==> config.mk <==
export PLATFORM = asap7
export DESIGN_NAME = reward_pkt_tx
export DESIGN_NICKNAME = d
export VERILOG_FILES = /design/src/rtl/reward_pkt_tx.sv
export SDC_FILE = /design/constraint.sdc
export NUM_CORES = 1
export LEC_CHECK = 0
export ABC_AREA = 1
export BUFFER_PORTS_ARGS = -buffer_cell BUFx2_ASAP7_75t_R
export CAP_MARGIN = 5
export CORE_MARGIN = 2.5
export CORE_UTILIZATION = 30
export CORNER = TC
export DETAILED_ROUTE_END_ITERATION = 10
export GPL_TIMING_DRIVEN = 0
export HOLD_SLACK_MARGIN = 12.0
export PLACE_DENSITY = 0.48
export SETUP_SLACK_MARGIN = 2.0
export SLEW_MARGIN = 20
export SYNTH_ARGS = -nofsm -noshare
export SYNTH_HDL_FRONTEND = slang
export SYNTH_SLANG_ARGS = --single-unit
==> constraint.sdc <==
# times in ps, capacitances in fF
create_clock -name clk -period 400 [get_ports clk]
set_input_delay 60 -clock clk [delete_from_list [all_inputs] [get_ports clk]]
set_output_delay 60 -clock clk [all_outputs]
set_load 1 [all_outputs]
==> src/rtl/reward_pkt_tx.sv <==
// reward_pkt_tx: serializes reward-block packets into link words
// (header, type-selected field words, XOR checksum) with a one-deep shadow.
module reward_pkt_tx #(
   parameter int WORD_WIDTH = 16
) (
   input  logic                  clk,
   input  logic                  nrst,
   input  logic                  reward_done,
   input  logic [2:0]            rPacketType,
   input  logic [WORD_WIDTH-1:0] rSourceID,
   input  logic [WORD_WIDTH-1:0] rDestinationID,
   input  logic [WORD_WIDTH-1:0] rSourceHops,
   input  logic [WORD_WIDTH-1:0] rQValue,
   input  logic [WORD_WIDTH-1:0] rEnergyLeft,
   input  logic [WORD_WIDTH-1:0] rChosenCH,
   input  logic [WORD_WIDTH-1:0] rHopsFromCH,
   input  logic                  tx_ready,
   output logic [WORD_WIDTH-1:0] tx_data,
   output logic                  tx_valid,
   output logic                  tx_sop,
   output logic                  tx_eop,
   output logic                  tx_busy,
   output logic                  tx_sent,
   output logic                  tx_drop
);

   typedef enum logic [1:0] {
      IDLE,
      HDR,
      FIELD,
      CHK
   } stateT;

   typedef logic [WORD_WIDTH-1:0] wordT;

   stateT      state;
   stateT      nextState;
   logic [2:0] actType;
   logic [2:0] shType;
   wordT       actField [7];
   wordT       shField [7];
   wordT       inField [7];
   logic       shFull;
   logic [2:0] fieldIdx;
   wordT       chkAcc;
   logic       sentQ;
   logic       dropQ;

   logic [6:0] actMask;
   logic [7:0] actLen;
   wordT       hdrWord;
   wordT       fieldWord;
   logic [2:0] nextIdx;
   logic       hasNext;
   logic       hs;
   logic       reqOk;
   logic       loadAct;
   logic       loadSh;
   logic       promote;
   logic       dropReq;
   logic       sentReq;

   // Bit i set = field index i is carried (0 SRC .. 6 CHHOPS)
   function automatic logic [6:0] typeMask(input logic [2:0] t);
      case (t)
         3'd1:    return 7'b0001101;
         3'd2:    return 7'b0011101;
         3'd3:    return 7'b1010101;
         3'd4:    return 7'b1100011;
         3'd5:    return 7'b1111111;
         3'd6:    return 7'b0010001;
         default: return 7'b0000000;
      endcase
   endfunction

   assign inField[0] = rSourceID;
   assign inField[1] = rDestinationID;
   assign inField[2] = rSourceHops;
   assign inField[3] = rQValue;
   assign inField[4] = rEnergyLeft;
   assign inField[5] = rChosenCH;
   assign inField[6] = rHopsFromCH;

   assign reqOk   = reward_done & (rPacketType != 3'd0) & (rPacketType != 3'd7);
   assign actMask = typeMask(actType);
   assign actLen  = 8'($countones(actMask)) + 8'd2;
   assign hdrWord = {actType, {(WORD_WIDTH-11){1'b0}}, actLen};

   assign tx_valid = (state != IDLE);
   assign tx_sop   = (state == HDR);
   assign tx_eop   = (state == CHK);
   assign tx_busy  = (state != IDLE) | shFull;
   assign tx_sent  = sentQ;
   assign tx_drop  = dropQ;
   assign hs       = tx_valid & tx_ready;

   always_comb begin
      fieldWord = '0;
      for (int i = 0; i < 7; i++)
         if (fieldIdx == 3'(i))
            fieldWord = actField[i];
   end

   // Lowest included index above the current one; SRC is always first
   always_comb begin
      hasNext = 1'b0;
      nextIdx = '0;
      for (int i = 6; i >= 0; i--)
         if (actMask[i] && (3'(i) > fieldIdx)) begin
            hasNext = 1'b1;
            nextIdx = 3'(i);
         end
   end

   always_comb begin
      tx_data = '0;
      unique case (state)
         IDLE:  tx_data = '0;
         HDR:   tx_data = hdrWord;
         FIELD: tx_data = fieldWord;
         CHK:   tx_data = chkAcc;
         default: tx_data = '0;
      endcase
   end

   always_ff @(posedge clk or negedge nrst) begin
      if (!nrst)
         state <= IDLE;
      else
         state <= nextState;
   end

   always_comb begin
      nextState = state;
      loadAct   = 1'b0;
      loadSh    = 1'b0;
      promote   = 1'b0;
      dropReq   = 1'b0;
      sentReq   = 1'b0;
      unique case (state)
         IDLE: begin
            if (reqOk) begin
               loadAct   = 1'b1;
               nextState = HDR;
            end
         end
         HDR: begin
            if (hs)
               nextState = FIELD;
         end
         FIELD: begin
            if (hs && !hasNext)
               nextState = CHK;
         end
         CHK: begin
            if (hs) begin
               sentReq = 1'b1;
               if (shFull) begin
                  promote   = 1'b1;
                  nextState = HDR;
               end else if (reqOk) begin
                  loadAct   = 1'b1;
                  nextState = HDR;
               end else begin
                  nextState = IDLE;
               end
            end
         end
         default: nextState = IDLE;
      endcase
      // A slot being vacated by promotion can take the new request
      if (reqOk && !loadAct && (state != IDLE)) begin
         if (!shFull || promote)
            loadSh = 1'b1;
         else
            dropReq = 1'b1;
      end
      if (reward_done && !reqOk)
         dropReq = 1'b1;
   end

   always_ff @(posedge clk or negedge nrst) begin
      if (!nrst) begin
         actType  <= '0;
         shType   <= '0;
         shFull   <= 1'b0;
         fieldIdx <= '0;
         chkAcc   <= '0;
         sentQ    <= 1'b0;
         dropQ    <= 1'b0;
         for (int i = 0; i < 7; i++) begin
            actField[i] <= '0;
            shField[i]  <= '0;
         end
      end else begin
         sentQ <= sentReq;
         dropQ <= dropReq;
         if (loadAct) begin
            actType  <= rPacketType;
            actField <= inField;
         end else if (promote) begin
            actType  <= shType;
            actField <= shField;
         end
         if (loadSh) begin
            shType  <= rPacketType;
            shField <= inField;
         end
         if (loadSh)
            shFull <= 1'b1;
         else if (promote)
            shFull <= 1'b0;
         if ((state == HDR) && hs) begin
            fieldIdx <= '0;
            chkAcc   <= hdrWord;
         end else if ((state == FIELD) && hs) begin
            chkAcc <= chkAcc ^ fieldWord;
            if (hasNext)
               fieldIdx <= nextIdx;
         end
      end
   end

endmodule
==> impl_results.md, run 1 <==
- Vias post-DR: about 15000
- CP max FO: 8
- Worst vdd ir: between 0.004 and 0.005 V
- Via/cell ratio: between 6 and 7
- Slew HR: 0.471
- Main synth FF type: DFFASRHQNx1
- Pins Over Slew Limit: 0
- R2R Setup Slk: between 20 and 25 ps
- Wire per inst: ~2.5 µm
- FF+latch count, synth: ~250
- Root Buffer: BUFx8
- Die Area: 955 µm²
- Hold Path End: actField[62]
- Post-synthesis async set-or-reset flop share: 1.00
- Startpoint types: flip-flop
- Commonest cells in the netlist: DFFASRHQNx1, INVx1, NOR2x1
- # H-tree levels: 1
- Status: complete, but fails checks
- Synth area leaders: DFFASRHQNx1, OAI21x1, AOI22x1
- Synth cell types: 31
- Fin util: 0.396
- Worst Setup End Kind: output port
- Reg2reg path depth: 7
- TritonCTS clock tree: built
- Worst-skew pair later-pin latency: 87 ps
- Largest net degree at the start of global routing: 80
- Unrepaired setup endpoints after global routing: true
- Initial Util: 0.303
- CTS clk-pin slew, worst paths: around 18 ps
- Fin crit share: 1.07
- Total negative slack: -368 ps
- R2R Path End: actField[72]
- Global-route wire length before repair: around 8600 µm
- Worst-Margin Slew: around 170 ps
- CTS Buf Count: 17
- GRT Total Usage: 0.0713
- Post-synthesis adder-cell area fraction: 0
- # Max-Cap Violations: 0
- Die X: ~31 µm
- Leakage: between 150 and 200 nW
- Count leader, synth: DFFASRHQNx1
- Final hold vios: 0
- Post-Place Setup Slack: -19.6 ps
- Compound-Gate Fraction of Synth Area: 0.281
- I/O pin count: 141
- Gp weighted congestion: 0.568
- Post-route DRC violation count: 0
- FMAX: 2340 MHz
- Final worst slack: -27.7 ps
- Critical path origin: fieldIdx[2]
- Ant. Diodes: 0
- GRT overflow: 0
- Die Ht: between 30 and 40 µm
- Setup violators final: 16
- Core area: approximately 660 µm²
- Crit path kind: flip-flop to output port
- Post-synthesis xor/xnor area fraction: 0.000797
- Initial DRC Count: between 200 and 300
- Port bufs: 139
- Total wire length: between 5000 and 6000 µm
- WP data arrival: 368 ps
- Ratio of cells with drive above 1 in the final layout: 0.297
- Maximum root-to-sink buffer count: 3
- TritonCTS Sinks: between 200 and 300
- Post-route ant nets: 0
- Post-synthesis cell area: around 200 µm²
- Pwr/cell area: approximately 17000 nW/µm²
- Post-Synthesis Cells: 1356
- Reg-to-Reg Start: state[0]
- Area grow syn2layout: 30.6%
- Std-Cell Rows: 95
- Simple-gate area share of the yosys netlist: 0.155
- Vias in the first global route: between 10000 and 15000
- Seq/Total Area, Yosys: 0.478
- Yosys top cell area share: 0.478
- Violated checks: setup timing
- Largest family of logic cells by synthesized area: compound AO/OA/AOI/OAI gates
- Final Skew: 7.72 ps
- DPL Wire Length: 4310 µm
- Fin area: roughly 260 µm²
- Nets@finish: 2183
- Hold Worst Slack: ~14 ps
- Avg Inst Size Synth: approximately 0.15 µm²
- Hold Crit Start: rQValue[14]
- Worst Hold Depth: 4
- Placed Instance Area: 231 µm²
- CP required: ~340 ps
- Largest area contributor in the netlist: DFFASRHQNx1
- Final min period: around 430 ps
- Min-Delay Path Class: input pin to flip-flop
- DRT Pass-1 Iters: 4
- Synth Warn #: 1
==> through the flow <==
step,instances,power [mW]
after floorplan,1609,3.19
after global placement,1986,3.60
after detailed placement,1989,3.61
after CTS,2296,4.41
after global routing,2312,4.60
final,2312,4.42
==> critical path, cell delays in order (launching register included) <==
cell and delay [ps]:
DFFASRHQNx1 70, BUFx3 33, INVx5 13, NAND2x2 14, NOR2x2 35, NAND2x1 21, AND2x2 25, NAND2x1 11
OAI21x1 14, NAND2x1 20, BUFx3 22
==> kinds of logic (layout without fill, tap and decap cells) <==
| family | after synthesis | after routing |
|---|---|---|
| flops | 254 | 254 |
| compound gates | 479 | 479 |
| buf+inv | 284 | 749 |
| xor+xnor | 1 | 1 |
| other cells | 1 | 254 |
| simple gates | 337 | 337 |
==> cells in the final DEF, fill, tap and decap left out, types with 11 or more instances in the layout <==
cell / count
AND2x2: 23
OAI22x1: 16
AOI22x1: 122
DFFASRHQNx1: 254
NAND2x2: 13
BUFx6f: 25
OAI21x1: 170
TIEHIx1: 254
NAND3x1: 12
NOR2x1: 175
NOR2x2: 14
OR3x1: 13
BUFx3: 75
AOI21x1: 20
BUFx16f: 14
AOI211x1: 11
AO21x1: 130
NAND2x1: 63
BUFx2: 403
INVx1: 196
==> flip-flops by register name, summed over array words and instances, names as in the netlist <==
signal and count:
actField 112, shField 112, chkAcc 16, actType 3
fieldIdx 3, shType 3, state 2, shFull 1
tx_drop 1, tx_sent 1
==> how the worst max path moves through the flow <==
stage / to / slack, ps
after floorplan: tx_data[0] / 65
after global placement: shField[13] / -176
after detailed placement: tx_data[0] / -20
after CTS: tx_data[0] / -33
after global routing: tx_data[1] / -43
final: tx_data[0] / -28
==> power by group <==
group,total [mW],switching [mW],leakage (nW),internal (mW)
registers,1.62,0.339,43.4,1.28
logic,2.18,1.24,134,0.940
clock network,0.613,0.285,10.1,0.328
==> metal layers <==
| layer | global-route usage | vias up | routed length, µm |
|---|---|---|---|
| M1 | - | 5632 | - |
| M2 | 0.175 | 8896 | 2510 |
| M3 | 0.140 | 666 | 2740 |
| M4 | 0.0194 | 120 | 410 |
| M5 | 0.0136 | 0 | 175 |
| M6 | 0 | 0 | 0 |
| M7 | 0 | - | 0 |
==> what timing repair did <==
item                                    CTS  global route
hold buffers                            235             4
endpoints found under the hold margin   265             4
pin swaps                                31            22
gates cloned                              1             0
resized for setup                        65            15
endpoints found under the setup margin   16            16
setup buffers                            42            12
==> final cells by class <==
cell class,instances,area (µm²)
plain buffers,81,8.57
inverters,203,9.14
clock inverters,6,0.729
flip-flops and latches,254,96.3
clock buffers,23,6.11
well taps,238,6.94
repair buffers,436,34.6
multi-input cells,817,89.4
tie cells,254,11.1
fillers,3416,401
No activity file was read; power rests on OpenSTA's default activity.
==> run 2, diff against run 1 <==
CTS_CLUSTER_SIZE = 28   (was default)
RECOVER_POWER = 100   (was default)
==> run 2 against run 1 <==
Compared with the run above:
- the run ends with slew limit, setup timing unresolved
- routed wire length about the same
- highest routed layer unchanged
- clock-buffer cell count unchanged
- combinational power about the same
- die area did not move
- first-iteration DRC count down 1.5%
- worst setup slack got worse by 5.8 ps
- clock power hardly changed
==> impl_results.md, run 2 (same netlist as run 1, synthesis figures left out) <==
- Post-route ant nets: 0
- DPL Wire Length: between 4000 and 5000 µm
- Ratio of cells with drive above 1 in the final layout: 0.296
- Final Skew: roughly 7.5 ps
- Worst-Margin Slew: between 400 and 500 ps
- Violated checks: slew limit, setup timing
- CTS clk-pin slew, worst paths: 18 ps
- Global-route wire length before repair: approximately 8600 µm
- WP data arrival: roughly 370 ps
- Pwr/cell area: approximately 17000 nW/µm²
- Status: complete, but fails checks
- Cell family with most CP delay: simple AND/OR/NAND/NOR gates
- TritonCTS Sinks: around 250
- Gp weighted congestion: 0.568
- GRT overflow: 0
- Post-route DRC violation count: 0
- DR WL M3: 2740 µm
- Final worst slack: -33.4 ps
- Worst Setup End Kind: output port
- M4 WL: between 300 and 400 µm
- Nets@finish: around 2200
- Commonest cells after routing, fill and taps aside: BUFx2, DFFASRHQNx1, TIEHIx1
- Cell Chain, Critical Path: BUFx3 > INVx5 > NAND2x2 > NOR2x2 > NAND2x1 > AND2x2 > NAND2x1 > OAI21x1 > NAND2x1 > BUFx3
- Placed insts: ~2000
- Setup violators final: 16
- Slew HR: -0.266
- Post-Place Setup Slack: -19.6 ps
- Vias in the first global route: around 14000
- Worst vdd ir: between 0.004 and 0.005 V
- TritonCTS clock tree: built
- Post-Layout Cell Count: around 2300
- Initial Util: 0.303
- Pins Over Slew Limit: around 160
- # H-tree levels: 1
- Largest stage delay on the critical path: 70 ps
- # Max-Cap Violations: 0
- Largest net degree at the start of global routing: 80
- Vias post-DR: 15344
- Final min period: about 430 ps
- M2 wire length: 2510 µm
- Tot Pwr: between 4 and 5 mW
- Std-Cell Rows: 95
- Crit path kind: flip-flop to output port
- Area grow syn2layout: 29.8%
- Ant. Diodes: 0
- Critical path's most frequent cell: NAND2x1
- Via/cell ratio: between 6 and 7
- GRT Total Usage: 0.0713
- Die Area: between 900 and 1000 µm²
- Port bufs: ~140
- Unrepaired setup endpoints after global routing: true
- CTS Buf Count: 17
- Wire per inst: about 2.5 µm
- Worst Path Buf+Inv: 3
- Startpoint types: flip-flop
- Leakage: ~180 nW
- Min-Delay Path Class: input pin to flip-flop
- CP max stage cell: DFFASRHQNx1
- DRT Pass-1 Iters: 4
- CP max FO: 8
- Top Registers: actField: 112 flops, shField: 112 flops, chkAcc: 16 flops
- Die X: around 30 µm
- Worst-skew pair later-pin latency: approximately 87 ps
- CP required: ~340 ps
- I/O pin count: 141
- Root Buffer: BUFx8
- Fin crit share: 1.08
- FMAX: 2310 MHz
- Maximum root-to-sink buffer count: 3
- Final hold vios: 0
- Core area: between 600 and 700 µm²
- Die Ht: about 31 µm
- Total wire length: a little under 6000 µm
- Most common cell after layout, fill and taps aside: BUFx2
- Initial DRC Count: 258
[run 2: worst min-delay path: cells and delay by family]
family | cells | cell delay, ps
compound gates | 2 | 20
buf+inv | 2 | 34
[run 2: layout make-up]
class                           instances  area (µm²)
Buffer                                 81        8.35
Timing Repair Buffer                  436        33.4
Clock buffer                           23        6.11
Tap cell                              238        6.94
Multi-Input combinational cell        817        89.3
Tie cell                              254        11.1
Fill cell                            3424         402
Clock inverter                          6       0.729
Inverter                              203        9.13
Sequential cell                       254        96.3
[run 2: through the flow]
stage	utilization	instance area, µm²	hold slack [ps]	TNS [ps]
after floorplan	-	212	38.8	0
after global placement	0.346	229	56.5	-38903
after detailed placement	0.348	231	56.8	-109
after CTS	0.393	261	12.2	-448
after global routing	0.394	261	12.0	-1378
final	0.394	261	14.3	-377
[run 2: where the power goes]
part | switching (mW) | leakage [nW] | internal, mW | total [mW]
clock | 0.284 | 10.1 | 0.328 | 0.612
combinational | 1.24 | 131 | 0.932 | 2.17
sequential | 0.338 | 43.4 | 1.28 | 1.62
total | 1.86 | 184 | 2.54 | 4.41
[run 2: worst paths after layout]
check	startpoint	end	slack, ps	depth (start not counted)
worst max-delay path	fieldIdx[2]	tx_data[0]	-33	10
worst min-delay path	rQValue[14]	actField[62]	14	4
worst max register to register	state[1]	actField[80]	4	9
worst min register to register	actField[14]	actField[14]	56	1
max in group asynchronous	nrst	shField[9]	51	5
min in group asynchronous	nrst	shField[72]	47	4
[run 2: what timing repair did]
item                                    4_1_cts  5_1_grt
endpoints found under the setup margin       16       16
resized for setup                            65       15
hold endpoints to repair                    265        4
setup buffers                                42       12
pin swaps                                    31       22
gates cloned                                  1        0
hold buffers                                235        4
[run 2: routing by layer]
| layer | vias up | part of all wire | track usage |
|---|---|---|---|
| M1 | 5632 | - | - |
| M2 | 8930 | 0.43 | 0.175 |
| M3 | 663 | 0.47 | 0.140 |
| M4 | 119 | 0.068 | 0.0194 |
| M5 | 0 | 0.030 | 0.0136 |
| M6 | 0 | 0 | 0 |
| M7 | - | 0 | 0 |
